--- src/rtl/alu_result_display_pkg.sv ---
// Shared types and constants for the ALU result display: FSM states,
// special segment patterns and the hex digit font.
package alu_display_pkg;

    typedef enum logic [2:0] {
        ST_IDLE,
        ST_SIGN,
        ST_GAP_S,
        ST_HI,
        ST_GAP_HI,
        ST_LO,
        ST_GAP_LO
    } state_e;

    localparam logic [7:0] SEG_MINUS = 8'h40;
    localparam logic [7:0] SEG_BLANK = 8'h00;
    localparam logic [7:0] DP_BIT    = 8'h80;

    // Segment order {g,f,e,d,c,b,a}; entry 15 first.
    localparam logic [15:0][6:0] FONT = {
        7'h71, 7'h79, 7'h5E, 7'h39, 7'h7C, 7'h77, 7'h6F, 7'h7F,
        7'h07, 7'h7D, 7'h6D, 7'h66, 7'h4F, 7'h5B, 7'h06, 7'h3F
    };

    function automatic logic [7:0] magnitude(input logic [7:0] v, input logic neg);
        magnitude = neg ? (~v + 8'd1) : v;
    endfunction

endpackage

--- src/rtl/alu_result_display_if.sv ---
// Bus between the ALU stage and the display block: capture request in,
// segment drive and busy status out.
interface alu_result_display_if;
    logic       ena;
    logic [7:0] result_in;
    logic       result_valid;
    logic       signed_in;
    logic [7:0] seg_out;
    logic       busy;

    modport master (
        output ena, result_in, result_valid, signed_in,
        input  seg_out, busy
    );

    modport slave (
        input  ena, result_in, result_valid, signed_in,
        output seg_out, busy
    );
endinterface

--- src/rtl/alu_result_display_hex_to_7seg.sv ---
// Combinational hex nibble to 7-segment decoder (a = bit 0).
module hex_to_7seg
    import alu_display_pkg::*;
(
    input  logic [3:0] nibble_i,
    output logic [6:0] seg_o
);
    assign seg_o = FONT[nibble_i];
endmodule

--- src/rtl/alu_result_display.sv ---
// Captures an ALU result and cycles it on one 7-segment digit as
// [minus] high-nibble low-nibble.dp, each digit followed by a blank gap.
module alu_result_display #(
    parameter int DWELL_CYCLES = 1000000,
    parameter int GAP_CYCLES   = 250000
) (
    input logic                 clk,
    input logic                 rst_n,
    alu_result_display_if.slave bus
);
    import alu_display_pkg::*;

    localparam int MAX_CYCLES = (DWELL_CYCLES > GAP_CYCLES) ? DWELL_CYCLES : GAP_CYCLES;
    localparam int CNT_W      = $clog2(MAX_CYCLES + 1);
    localparam logic [CNT_W-1:0] DWELL_LAST = CNT_W'(DWELL_CYCLES - 1);
    localparam logic [CNT_W-1:0] GAP_LAST   = CNT_W'(GAP_CYCLES - 1);

    state_e           state_q, state_d;
    logic [CNT_W-1:0] cnt_q, cnt_d;
    logic [7:0]       mag_q, mag_d;
    logic             neg_q, neg_d;
    logic [7:0]       seg_q, seg_d;
    logic             busy_q, busy_d;

    logic             capture, cap_neg, lit, last;
    logic [3:0]       nibble;
    logic [6:0]       font_seg;

    assign capture = bus.ena & bus.result_valid;
    assign cap_neg = bus.signed_in & bus.result_in[7];

    // ena low freezes every register, so a strobe during the freeze is lost.
    always_ff @(posedge clk or negedge rst_n) begin
        if (!rst_n) begin
            state_q <= ST_IDLE;
            cnt_q   <= '0;
            mag_q   <= '0;
            neg_q   <= 1'b0;
            seg_q   <= SEG_BLANK;
            busy_q  <= 1'b0;
        end else if (bus.ena) begin
            state_q <= state_d;
            cnt_q   <= cnt_d;
            mag_q   <= mag_d;
            neg_q   <= neg_d;
            seg_q   <= seg_d;
            busy_q  <= busy_d;
        end
    end

    always_comb begin
        state_d = state_q;
        cnt_d   = cnt_q;
        mag_d   = mag_q;
        neg_d   = neg_q;
        lit     = (state_q == ST_SIGN) || (state_q == ST_HI) || (state_q == ST_LO);
        last    = (cnt_q == (lit ? DWELL_LAST : GAP_LAST));
        if (capture) begin
            neg_d   = cap_neg;
            mag_d   = magnitude(bus.result_in, cap_neg);
            state_d = cap_neg ? ST_SIGN : ST_HI;
            cnt_d   = '0;
        end else if (state_q != ST_IDLE) begin
            if (last) begin
                cnt_d = '0;
                unique case (state_q)
                    ST_SIGN:   state_d = ST_GAP_S;
                    ST_GAP_S:  state_d = ST_HI;
                    ST_HI:     state_d = ST_GAP_HI;
                    ST_GAP_HI: state_d = ST_LO;
                    ST_LO:     state_d = ST_GAP_LO;
                    ST_GAP_LO: state_d = neg_q ? ST_SIGN : ST_HI;
                    default:   state_d = ST_IDLE;
                endcase
            end else begin
                cnt_d = cnt_q + CNT_W'(1);
            end
        end
    end

    assign nibble = (state_q == ST_LO) ? mag_q[3:0] : mag_q[7:4];

    hex_to_7seg u_font (
        .nibble_i (nibble),
        .seg_o    (font_seg)
    );

    // Segments follow the registered state, giving the one-cycle capture latency.
    always_comb begin
        seg_d = SEG_BLANK;
        unique case (state_q)
            ST_SIGN: seg_d = SEG_MINUS;
            ST_HI:   seg_d = {1'b0, font_seg};
            ST_LO:   seg_d = {1'b0, font_seg} | DP_BIT;
            default: seg_d = SEG_BLANK;
        endcase
        busy_d = (state_d != ST_IDLE);
    end

    assign bus.seg_out = seg_q;
    assign bus.busy    = busy_q;

endmodule

--- src/flat_wrapper.sv ---
// flat-port wrapper written by rule: the top's interface ports become plain ports
module alu_result_display_flat import alu_display_pkg::*;
#(
    parameter int DWELL_CYCLES = 1000000,
    parameter int GAP_CYCLES   = 250000
)
  (clk, rst_n, bus_ena, bus_result_in, bus_result_valid, bus_signed_in, bus_seg_out, bus_busy);
  alu_result_display_if bus_i ();
  input logic clk;
  input logic rst_n;
  input wire logic [$bits(bus_i.ena)-1:0] bus_ena;
  input wire logic [$bits(bus_i.result_in)-1:0] bus_result_in;
  input wire logic [$bits(bus_i.result_valid)-1:0] bus_result_valid;
  input wire logic [$bits(bus_i.signed_in)-1:0] bus_signed_in;
  output wire logic [$bits(bus_i.seg_out)-1:0] bus_seg_out;
  output wire logic [$bits(bus_i.busy)-1:0] bus_busy;
  assign bus_i.ena = bus_ena;
  assign bus_i.result_in = bus_result_in;
  assign bus_i.result_valid = bus_result_valid;
  assign bus_i.signed_in = bus_signed_in;
  assign bus_seg_out = bus_i.seg_out;
  assign bus_busy = bus_i.busy;
  alu_result_display #(.DWELL_CYCLES(DWELL_CYCLES), .GAP_CYCLES(GAP_CYCLES)) u_core (.clk(clk), .rst_n(rst_n), .bus(bus_i));
endmodule
--- config.mk ---
export PLATFORM = ihp-sg13g2
export DESIGN_NAME = alu_result_display_flat
export DESIGN_NICKNAME = d
export VERILOG_FILES = /design/src/rtl/alu_result_display_pkg.sv /design/src/rtl/alu_result_display_if.sv /design/src/rtl/alu_result_display_hex_to_7seg.sv /design/src/rtl/alu_result_display.sv /design/src/flat_wrapper.sv
export SDC_FILE = /design/constraint.sdc
export NUM_CORES = 1
export LEC_CHECK = 0
export BUFFER_PORTS_ARGS = -buffer_cell sg13g2_buf_2
export CORE_AREA = 18 18 150 101
export CTS_CLUSTER_DIAMETER = 100
export DETAILED_ROUTE_END_ITERATION = 16
export DIE_AREA = 0 0 168 119
export GPL_TIMING_DRIVEN = 0
export PLACE_DENSITY = 0.72
export SYNTH_ARGS = -nofsm -noshare
export SYNTH_HDL_FRONTEND = slang
export SYNTH_SLANG_ARGS = --single-unit
export TNS_END_PERCENT = 5
--- constraint.sdc ---
create_clock -name clk -period 1.7 [get_ports clk]
set_input_delay 0.51 -clock clk [delete_from_list [all_inputs] [get_ports clk]]
set_output_delay 0.51 -clock clk [all_outputs]
set_load 0.05 [all_outputs]
; ---- Yosys cells after proc, flatten, opt, wreduce, memory -nomap -nowiden
; Memories as Yosys holds them, arrays and structs flattened.
; Index checks and enable logic that the tools add are counted.
[classes]
magnitude_cmp = 1
reduce_logical = 7
div = 0
multipliers = 0
bitwise = 3
n_mux = 14
n_addsub = 2
n_shift = 0
n_eq_ne = 7
[ops]
columns = operator, n
row1 = 2-to-1 mux 20 bit, 4
row2 = one-hot mux 8 bit (3 select lines), 1
row3 = adder 20 x 1 -> 20 bit (second input constant), 1
row4 = equality test 20 bit, 1
row5 = one-hot mux 3 bit (6 select lines), 1
row6 = equality test 3 bit (second input constant), 3
row7 = 2-to-1 mux 3 bit, 3
row8 = adder 8 x 1 -> 8 bit (second input constant), 1
row9 = 2-to-1 mux 8 bit, 1
row10 = NOT 8 bit, 1
row11 = 2-to-1 mux 7 bit, 1
row12 = equality test 3 x 2 -> 1 bit (second input constant), 2
row13 = nonzero test 3 bit, 2
row14 = < comparator 4 x 5 -> 1 bit (second input constant), 1
row15 = 2-to-1 mux 2 bit, 2
row16 = 2-to-1 mux 4 bit, 1
row17 = AND reduction 2 bit, 2
row18 = equality test 3 x 1 -> 1 bit (second input constant), 1
row19 = bitwise AND 1 bit, 2
row20 = logical OR 1 bit, 2
row21 = nonzero test 2 bit, 1
[totals]
mem_count = 1
romBits = 112
inputBits = 13
ram_bits = 0
regBits = 41
out_inout_bits = 9
latchBits = 0
[memory_table]
columns = name, depth, word_bits, read_ports, rd_ports_with_merged_regs, wr, line
row1 = (no name shown), 16, 7, 1, 0, 0, alu_result_display_hex_to_7seg.sv:8  ; assign seg_o = FONT[nibble_i];

; ---- Logic depth before layout (Yosys ltp)
; Gate-level depths: netlist of run 1.
[logic_depth]
depth_word = 9
depth_mapped = 9

; ---- Cells and area by module
; A second synthesis of run 1 with hierarchy kept.
[unflattened]
cells_unflattened = 290
area_unflattened_um2 = 4484.8
[by_module_without_submodules]
columns = module, n_inst, cells_per_inst, area_per_inst_um2
row1 = alu_result_display, 1, 256, 4100.2
row2 = hex_to_7seg, 1, 34, 384.6

; ---- Least setup slack after synthesis of run 1
; Ideal clock, no wire load.
[synth_timing]
path_kind = input -> register
startpoint = input bus_ena
endpoint = register u_core.cnt_q[10]
n_path_buf = 1
path_slack_ps = 239
stages = 7
arrival_ps = 1344
cell_sequence = buf_2 > inv_1 > nor3_2 > nand3_1 > nor3_2 > a21o_1 > and2_1
[synth_via]
elab_chain_len = 3
word_cells_on_any_way = 4
[synth_lines]
columns = element, line
row1 = start: declaration, flat_wrapper.sv:11  ; input wire logic [$bits(bus_i.ena)-1:0] bus_ena;
row2 = bitwise AND 1 bit, alu_result_display.sv:29  ; assign capture = bus.ena & bus.result_valid;
row3 = nonzero test 2 bit (no line), -
row4 = AND reduction 2 bit (no line), -
row5 = end signal: assignment, alu_result_display.sv:43  ; cnt_q <= cnt_d;
row6 = end: declaration, alu_result_display.sv:19  ; logic [CNT_W-1:0] cnt_q, cnt_d;
; Several ways; a longest one is shown, not always the timed one.
; A chain may end at the register's enable or synchronous reset.

; ---- Worst setup path in the final report of run 1
[layout_timing]
startpoint = input bus_ena
endpoint = register u_core.cnt_q[18]
; The elaborated chain is that of the path after synthesis.

==> results by group, run 1 <==
Outcome
  • Outcome: finished, final reports clean

Worst setup path
  • Crit Reg-Reg Startpoint: u_core.state_q[0]$_DFFE_PN0P_
  • Startpoint class of the critical path: primary input
  • Critical path data required time: 1800 ps
  • Worst-path fanout max: 8
  • Worst R2R End: u_core.bus.seg_out[4]$_DFFE_PN0P_
  • Setup crit end kind: register
  • Critical path type: in2reg
  • Setup crit end: u_core.cnt_q[18]$_DFFE_PN0P_
  • R2R setup slack: 120 ps
  • WP data arrival: 1690 ps
  • Worst r2r path cells: 11
  • Worst Setup SP: bus_ena

Routing
  • DRT Wirelength: 8790 µm
  • Metal4 wire len: 116 µm
  • Routed Antenna Nets: 0
  • DR DRC count: 0
  • Wire length on Metal2: 4010 µm
  • Routed vias/inst: 6.34
  • DR WL/cell: 24.8 µm
  • Drt first-iter violations: 124
  • First-pass DRT Iterations: 4
  • Vias after detailed routing: 2251
  • DR WL Metal3: 4670 µm

STA
  • Worst Max-Slew Pin Slew: 322 ps
  • Final Hold Fails: 0
  • Setup ws final: 106 ps
  • Fin crit period: 1590 ps
  • Final slew viol count: 0
  • Period utilization: 0.938
  • Max-fanout violation count: 0
  • Fmax: 627 MHz
  • Worst slew margin: 0.871
  • Worst Clk Skew: 11.9 ps
  • RSZ-0062 raised after global routing: no
  • Final Setup Violations: 0

Final layout
  • Area Overhead vs Synth: 12.4%
  • Layout Nets: 363
  • Fraction of layout cells with a size suffix above 1: 0.155
  • Final Cell Area: 0.00509 mm²
  • Fillers: 628
  • Inserted Diodes: 0
  • Fin util: 0.488

CTS
  • Reg clk slew, reported paths: 40 ps
  • TritonCTS clock tree: done
  • Max clock buf depth: 2
  • Cts hold-fix bufs: 0
  • Clock Latency Late Sink: 240 ps
  • CTS Buf Count: 9
  • H-tree depth: 3
  • CTS sink count: 41
  • Clk root buf: buf_4

Yosys
  • Area fraction of the dominant cell type after synthesis: 0.443
  • Mean Syn Cell Area: 15.4 µm²
  • Synth area leaders: dfrbpq_1 44%, o21ai_1 6.6%, nand2_1 5.4%
  • Post-synthesis register bit count: 41
  • Post-Syn Instances: 294
  • Yosys cell types: 34
  • Synth area leader: dfrbpq_1
  • Seq/Total Area, Yosys: 0.443
  • Most frequent cells after synthesis: 41 x dfrbpq_1, 34 x nand2_1, 33 x o21ai_1
  • Synth Flop Type: dfrbpq_1
  • YS warnings: 1
  • Syn nets: 307
  • Count leader, synth: dfrbpq_1
  • Netlist Area Pre-Place: 0.00453 mm²

Placed design
  • GPL Wtd Cong: 0.487
  • DP Worst Slack: -268 ps
  • Placed Instance Area: 0.00486 mm²
  • HPWL after DPL: 6840 µm
  • I/O Buffers: 20

Die
  • Initial Util: 0.434
  • Core area: 0.0104 mm²
  • I/O pins: 22
  • Die area: 0.0200 mm²
  • N_taps: 0
  • Rows: 21
  • Chip height: 119 µm
  • Die Span X: 168 µm

Pwr
  • P_leak: 353 nW
  • Power Internal: 0.00173 W
  • Combinational share of power: 0.149
  • Seq pwr share: 0.649
  • Power Density: 433 mW/mm²
  • Switch share: 0.217
  • Clk pwr share: 0.202
  • Switching power: 0.000478 W
  • Worst VDD drop: 0.00553 V

GRT
  • First-pass GRT wire length: 14700 µm
  • Vias in the first global route: 2454
  • Pin count of the biggest net entering global routing: 9
  • Antenna violations before repair: 0
  • Total congestion overflow: 0
  • Overall global routing resource usage: 0.0649

Worst hold path
  • Hold crit path type: reg2reg

Flow run
  • Max Cap Viol: 0
==> cell type report <==
type                    instances  area, µm²  area share
flip-flops and latches         41       2010       0.394
plain buffers                  13        103      0.0203
multi-input cells             227       2370       0.465
inverters                      13       70.8      0.0139
repair buffers                 45        376      0.0737
clock buffers                   9        131      0.0257
clock inverters                 7       38.1     0.00748
==> logic make-up (layout without fill, tap and decap cells) <==
kind of cell    after synthesis  after routing  synth area share
compound gates               66             66             0.147
xor+xnor                     19             19            0.0609
buf+inv                      26             87            0.0384
flops                        41             41             0.443
mux                           8              8            0.0320
simple gates                134            134             0.279
==> power groups by stage <==
| stage | clock network [W] | logic (W) | registers [W] |
|---|---|---|---|
| floorplan | 0 | 0.000163 | 0.00149 |
| global placement | 0 | 0.000299 | 0.00145 |
| detailed placement | 0 | 0.000321 | 0.00145 |
| CTS | 0.000454 | 0.000324 | 0.00143 |
| global route | 0.000500 | 0.000359 | 0.00144 |
| finish | 0.000446 | 0.000328 | 0.00143 |
==> repair_timing <==
item | in CTS | in global routing
setup buffers | 1 | 3
hold endpoints to repair | 0 | 0
resized for setup | 0 | 6
pin swaps | 1 | 1
setup endpoints to repair | 2 | 22
==> worst max-delay path: stages <==
cell     delay, ps
buf_2           60
buf_1          150
inv_1          200
nor2_2          90
nand2_1        150
a21oi_2        130
buf_1          190
a21oi_1        100
o21ai_1        100
==> routing by layer <==
metal,part of all wire,global-route usage
Metal2,0.46,0.141
Metal3,0.53,0.120
Metal4,0.013,0.000469
Metal5,0,0
==> how the worst min path moves through the flow <==
stage | endpoint | start | depth (start not counted) | slack (ps)
finish | u_core.bus.seg_out[7]$_DFFE_PN0P_ | u_core.bus.seg_out[7]$_DFFE_PN0P_ | 2 | 290
global route | u_core.bus.seg_out[7]$_DFFE_PN0P_ | u_core.bus.seg_out[7]$_DFFE_PN0P_ | 2 | 320
CTS | u_core.bus.seg_out[7]$_DFFE_PN0P_ | u_core.bus.seg_out[7]$_DFFE_PN0P_ | 2 | 300
detailed placement | u_core.bus.seg_out[7]$_DFFE_PN0P_ | u_core.bus.seg_out[7]$_DFFE_PN0P_ | 2 | 280
global placement | u_core.bus.seg_out[7]$_DFFE_PN0P_ | u_core.bus.seg_out[7]$_DFFE_PN0P_ | 2 | 280
floorplan | u_core.mag_q[4]$_DFFE_PN0P_ | u_core.mag_q[4]$_DFFE_PN0P_ | 2 | 260
==> through the flow <==
stage	cells	hold slack, ps	power (W)	setup TNS (ps)
final	355	294	0.00220	0
after global routing	355	323	0.00230	0
after CTS	352	297	0.00221	0
after detailed placement	335	283	0.00177	-1560
after global placement	314	277	0.00174	-262
after floorplan	294	262	0.00166	0
==> cell usage in the layout, fill, tap and decap left out, types with 9 or more instances in the layout <==
cell type   n
nor2_1     24
nand2_1    34
o21ai_1    33
buf_1      29
buf_2      28
nand4_1     9
dfrbpq_1   41
inv_1      20
nand3_1    18
buf_4      10
xnor2_1    10
a21oi_1    17
xor2_1      9
==> sequential cells by signal, summed over array words and instances (netlist names) <==
name,cells
u_core.bus.busy,1
u_core.bus.seg_out,8
u_core.cnt_q,20
u_core.mag_q,8
u_core.neg_q,1
u_core.state_q,3
No activity file was read; power rests on OpenSTA's default activity.
==> run 2, diff against run 1 <==
--- a/config.mk
+++ b/config.mk
@@ -12,6 +12,8 @@
 export DIE_AREA = 0 0 168 119
 export GPL_TIMING_DRIVEN = 0
 export PLACE_DENSITY = 0.72
+export REMOVE_ABC_BUFFERS = 1
+export SLEW_MARGIN = 20
 export SYNTH_ARGS = -nofsm -noshare
 export SYNTH_HDL_FRONTEND = slang
 export SYNTH_SLANG_ARGS = --single-unit
==> results by group, run 2 (synthesis results as in run 1) <==
CTS
  • Clk root buf: buf_4
  • CTS sink count: 41
  • Max clock buf depth: 2
  • H-tree depth: 3
  • Cts hold-fix bufs: 0
  • TritonCTS clock tree: done
  • Clock Latency Late Sink: 240 ps
  • CTS Buf Count: 9
  • Reg clk slew, reported paths: 50 ps

Die
  • N_taps: 0
  • Initial Util: 0.434
  • Chip height: 119 µm
  • Die Span X: 168 µm
  • Core area: 0.0104 mm²
  • I/O pins: 22
  • Rows: 21
  • Die area: 0.0200 mm²

STA
  • Worst slew margin: 0.847
  • RSZ-0062 raised after global routing: yes
  • Setup TNS: 0 ps
  • Worst Max-Slew Pin Slew: 384 ps
  • Fin crit period: 1620 ps
  • Max-fanout violation count: 0
  • Final Setup Violations: 0
  • Min Hold Slack: 298 ps
  • Period utilization: 0.952
  • Final slew viol count: 0
  • Final Hold Fails: 0
  • Fmax: 618 MHz
  • Worst Clk Skew: 10.9 ps
  • Setup ws final: 81.6 ps

Final layout
  • Non-Filler Instances: 349
  • Inserted Diodes: 0
  • Area Overhead vs Synth: 11.3%
  • Max reg flops: 20
  • Layout Nets: 357
  • Commonest non-fill, non-tap cells in the layout: 41 x dfrbpq_1, 33 x nand2_1, 33 x o21ai_1
  • Largest register by flop count: u_core.cnt_q
  • Fraction of layout cells with a size suffix above 1: 0.149
  • Commonest non-fill, non-tap cell in the layout: dfrbpq_1

Worst setup path
  • Setup crit end kind: register
  • Worst r2r path cells: 9
  • Startpoint class of the critical path: register
  • Worst-path fanout max: 8
  • R2R setup slack: 80 ps
  • Critical path type: reg2reg
  • Critical path data required time: 1820 ps
  • Crit path buf inv count: 3
  • Worst R2R End: u_core.bus.seg_out[0]$_DFFE_PN0P_
  • Delay-heaviest family, CP: buffers and inverters
  • Crit path cell chain: buf_1, nand3b_1, buf_4, mux2_1, buf_1, nor2b_2, mux2_1, a21oi_1, a21o_1
  • CP peak stage delay: 220 ps
  • Slowest CP cell: dfrbpq_1
  • WP data arrival: 1740 ps
  • Crit Reg-Reg Startpoint: u_core.state_q[0]$_DFFE_PN0P_

GRT
  • Metal3 Resource Use GR: 0.117
  • Pin count of the biggest net entering global routing: 9
  • Busiest layer in global routing: Metal2
  • Overall global routing resource usage: 0.0643
  • Total congestion overflow: 0
  • Grt Metal4 use: 0
  • Antenna violations before repair: 0
  • Metal2 usage: 0.143
  • First-pass GRT wire length: 14700 µm
  • Vias in the first global route: 2389

Pwr
  • Power Density: 440 mW/mm²
  • P_leak: 358 nW
  • Worst VDD drop: 0.00279 V
  • Power Total: 0.00222 W

Placed design
  • GPL Wtd Cong: 0.508
  • I/O Buffers: 21
  • DP Worst Slack: -198 ps
  • HPWL after DPL: 6940 µm
  • Placed Cells: 326

Routing
  • DR WL/cell: 26.2 µm
  • Routed Antenna Nets: 0
  • Vias after detailed routing: 2296
  • First-pass DRT Iterations: 4
  • DR DRC count: 0
  • Drt first-iter violations: 152
  • Routed vias/inst: 6.58
  • DRT Wirelength: 9150 µm

Worst hold path
  • Hold_sp: u_core.mag_q[5]$_DFFE_PN0P_
  • Hold-critical path endpoint: u_core.mag_q[5]$_DFFE_PN0P_
  • Worst hold path depth: 2
  • Hold crit path type: reg2reg

Outcome
  • Outcome: finished, final reports clean

Flow run
  • Max Cap Viol: 0
[run 2: repair_timing]
action / CTS / global route
setup buffers: 3 / 4
endpoints found under the setup margin: 15 / 18
resized for setup: 1 / 5
pin swaps: 3 / 1
[run 2: layout make-up]
type,count,area [µm²]
clock buffer,9,131
clock inverter,7,38.1
fill,618,5400
inverter,13,70.8
multi-input combinational,227,2360
sequential,41,2010
timing repair buffer,52,437
[run 2: metal layers]
metal   routed length [µm]  part of all wire
Metal5                   0                 0
Metal2                4090              0.45
Metal3                4880              0.53
Metal4                 176             0.019
[run 2: worst max-delay path by stage]
stage	end	cells after the start	slack, ps	from
floorplan	u_core.cnt_q[10]$_DFFE_PN0P_	6	290	bus_ena
global placement	u_core.bus.busy$_DFFE_PN0P_	6	-220	bus_ena
detailed placement	u_core.cnt_q[12]$_DFFE_PN0P_	9	-200	bus_ena
CTS	u_core.cnt_q[6]$_DFFE_PN0P_	5	-7	u_core.cnt_q[0]$_DFFE_PN0P_
global route	u_core.bus.seg_out[0]$_DFFE_PN0P_	9	-2	u_core.state_q[0]$_DFFE_PN0P_
finish	u_core.bus.seg_out[0]$_DFFE_PN0P_	9	80	u_core.state_q[0]$_DFFE_PN0P_
[run 2: report_power, final]
group,internal [W],total (W),switching (W)
clock,0.000207,0.000460,0.000252
combinational,0.000119,0.000327,0.000208
sequential,0.00139,0.00143,0.0000356
total,0.00172,0.00222,0.000496
[run 2: per-stage QoR]
step           area (µm²)   util
2_1_floorplan        4430      -
3_3_place_gp         4620  0.442
3_5_place_dp         4790  0.459
4_1_cts              4990  0.478
5_1_grt              5040  0.483
6_report             5040  0.483
[run 2: worst reg2reg max path, stage delays in order (launching register included)]
cell	delay, ps
dfrbpq_1	220
buf_1	180
nand3b_1	140
buf_4	120
mux2_1	160
buf_1	180
nor2b_2	180
mux2_1	130
a21oi_1	70
a21o_1	110
==> run 3, diff against run 2 <==
--- a/config.mk
+++ b/config.mk
@@ -12,6 +12,7 @@
 export DIE_AREA = 0 0 168 119
 export GPL_TIMING_DRIVEN = 0
 export PLACE_DENSITY = 0.72
+export RECOVER_POWER = 50
 export REMOVE_ABC_BUFFERS = 1
 export SLEW_MARGIN = 20
 export SYNTH_ARGS = -nofsm -noshare
==> results by group, run 3 (synthesis results as in run 1) <==
Flow run
  • Max Cap Viol: 0

Worst setup path
  • Crit Reg-Reg Startpoint: u_core.state_q[0]$_DFFE_PN0P_
  • Crit path buf inv count: 3
  • Worst-path fanout max: 8
  • Critical path data required time: 1820 ps
  • Crit path cell chain: buf_1, nand3b_1, buf_4, mux2_1, buf_1, nor2b_2, mux2_1, a21oi_1, a21o_1
  • Delay-heaviest family, CP: buffers and inverters
  • Setup crit end kind: register
  • WP data arrival: 1740 ps
  • Startpoint class of the critical path: register
  • Worst r2r path cells: 9
  • Total stage count of the critical path: 9
  • Critical path type: reg2reg
  • Slowest CP cell: dfrbpq_1
  • Worst Setup SP: u_core.state_q[0]$_DFFE_PN0P_
  • CP peak stage delay: 220 ps

STA
  • Worst slew margin: 0.847
  • Worst Clk Skew: 10.7 ps
  • Final Hold Fails: 0
  • Period utilization: 0.952
  • Max-fanout violation count: 0
  • RSZ-0062 raised after global routing: yes
  • Worst Max-Slew Pin Slew: 384 ps
  • Fmax: 618 MHz
  • Fin crit period: 1620 ps
  • Min Hold Slack: 298 ps
  • Final Setup Violations: 0
  • Final slew viol count: 0
  • Setup TNS: 0 ps

CTS
  • Max clock buf depth: 2
  • Clk root buf: buf_4
  • CTS sink count: 41
  • Reg clk slew, reported paths: 50 ps
  • TritonCTS clock tree: done
  • H-tree depth: 3
  • Clock Latency Late Sink: 240 ps
  • CTS Buf Count: 9
  • Cts hold-fix bufs: 0

Final layout
  • Area Overhead vs Synth: 11.1%
  • Largest register by flop count: u_core.cnt_q
  • Commonest non-fill, non-tap cells in the layout: 41 x dfrbpq_1, 33 x nand2_1, 33 x o21ai_1, 28 x buf_1, 25 x nor2_1
  • Max reg flops: 20
  • Fraction of layout cells with a size suffix above 1: 0.140
  • Layout Nets: 357
  • Inserted Diodes: 0
  • Commonest non-fill, non-tap cell in the layout: dfrbpq_1

Die
  • Die area: 0.0200 mm²
  • Core area: 0.0104 mm²
  • Initial Util: 0.434
  • N_taps: 0
  • Die Span X: 168 µm
  • I/O pins: 22
  • Rows: 21
  • Chip height: 119 µm

GRT
  • Vias in the first global route: 2389
  • Overall global routing resource usage: 0.0643
  • Pin count of the biggest net entering global routing: 9
  • Total congestion overflow: 0
  • Antenna violations before repair: 0
  • First-pass GRT wire length: 14700 µm

Routing
  • DRT Wirelength: 9150 µm
  • Drt first-iter violations: 152
  • Routed Antenna Nets: 0
  • First-pass DRT Iterations: 4
  • Metal4 wire len: 176 µm
  • Routed vias/inst: 6.58
  • Highest routed layer: Metal4
  • DR DRC count: 0
  • Wire length on Metal2: 4090 µm
  • DR WL Metal3: 4870 µm
  • Vias after detailed routing: 2296
  • DR WL/cell: 26.2 µm

Pwr
  • P_leak: 359 nW
  • Power Total: 0.00221 W
  • Switching power: 0.000496 W
  • Switch share: 0.224
  • Clk pwr share: 0.208
  • Worst VDD drop: 0.00279 V
  • Power Density: 440 mW/mm²
  • Seq pwr share: 0.646
  • Combinational share of power: 0.147
  • Power Internal: 0.00172 W

Worst hold path
  • Hold crit path type: reg2reg
  • Worst hold path depth: 2
  • Hold_sp: u_core.mag_q[5]$_DFFE_PN0P_

Placed design
  • I/O Buffers: 21
  • GPL Wtd Cong: 0.508
  • HPWL after DPL: 6940 µm

Outcome
  • Outcome: finished, final reports clean
==> run 3: changes by cell type in the layout (fill, tap and decap cells not counted) <==
cell   delta
buf_1     +3
buf_2     -3
==> run 3: power by group through the flow <==
stage / clock [W] / combinational, W / sequential (W)
5_1_grt: 0.000507 / 0.000353 / 0.00144
2_1_floorplan: 0 / 0.000149 / 0.00150
4_1_cts: 0.000460 / 0.000322 / 0.00143
3_3_place_gp: 0 / 0.000285 / 0.00145
6_report: 0.000460 / 0.000325 / 0.00143
3_5_place_dp: 0 / 0.000321 / 0.00145
==> run 3: area by class of cell <==
cell class | instances | area (µm²)
Inverter | 13 | 70.8
Timing Repair Buffer | 52 | 432
Sequential cell | 41 | 2010
Clock inverter | 7 | 38.1
Multi-Input combinational cell | 227 | 2360
Clock buffer | 9 | 131
Fill cell | 616 | 5410
==> run 3: worst reg2reg max path: stages (launching register included) <==
cell and delay, ps:
dfrbpq_1 220, buf_1 180, nand3b_1 140, buf_4 120, mux2_1 160, buf_1 180, nor2b_2 180, mux2_1 130
a21oi_1 70, a21o_1 110
==> run 3: per-layer routing <==
layer   vias up  GRT usage
Metal2     1077      0.143
Metal5        -          0
Metal3       54      0.117
Metal1     1165          -
Metal4        0          0
==> run 3: repair_timing <==
action | CTS | global route
gates resized for setup | 1 | 5
setup buffers | 3 | 4
pin swaps | 3 | 1
setup endpoints to repair | 15 | 18
==> run 3: stage by stage <==
stage	std cells	setup slack [ps]	util	area, µm²
after global placement	302	-217	0.442	4620
final	349	81.6	0.482	5030
after floorplan	281	294	-	4430
after CTS	345	-7.01	0.478	4990
after global routing	349	-2.05	0.482	5030
after detailed placement	326	-198	0.459	4790
==> run 3: worst paths after layout <==
kind	end	slack, ps
max in group asynchronous	u_core.cnt_q[14]$_DFFE_PN0P_	640
min	u_core.mag_q[5]$_DFFE_PN0P_	300
min in group asynchronous	u_core.mag_q[6]$_DFFE_PN0P_	640
max	u_core.bus.seg_out[0]$_DFFE_PN0P_	80
min reg2reg	u_core.mag_q[5]$_DFFE_PN0P_	300
max reg2reg	u_core.bus.seg_out[0]$_DFFE_PN0P_	80
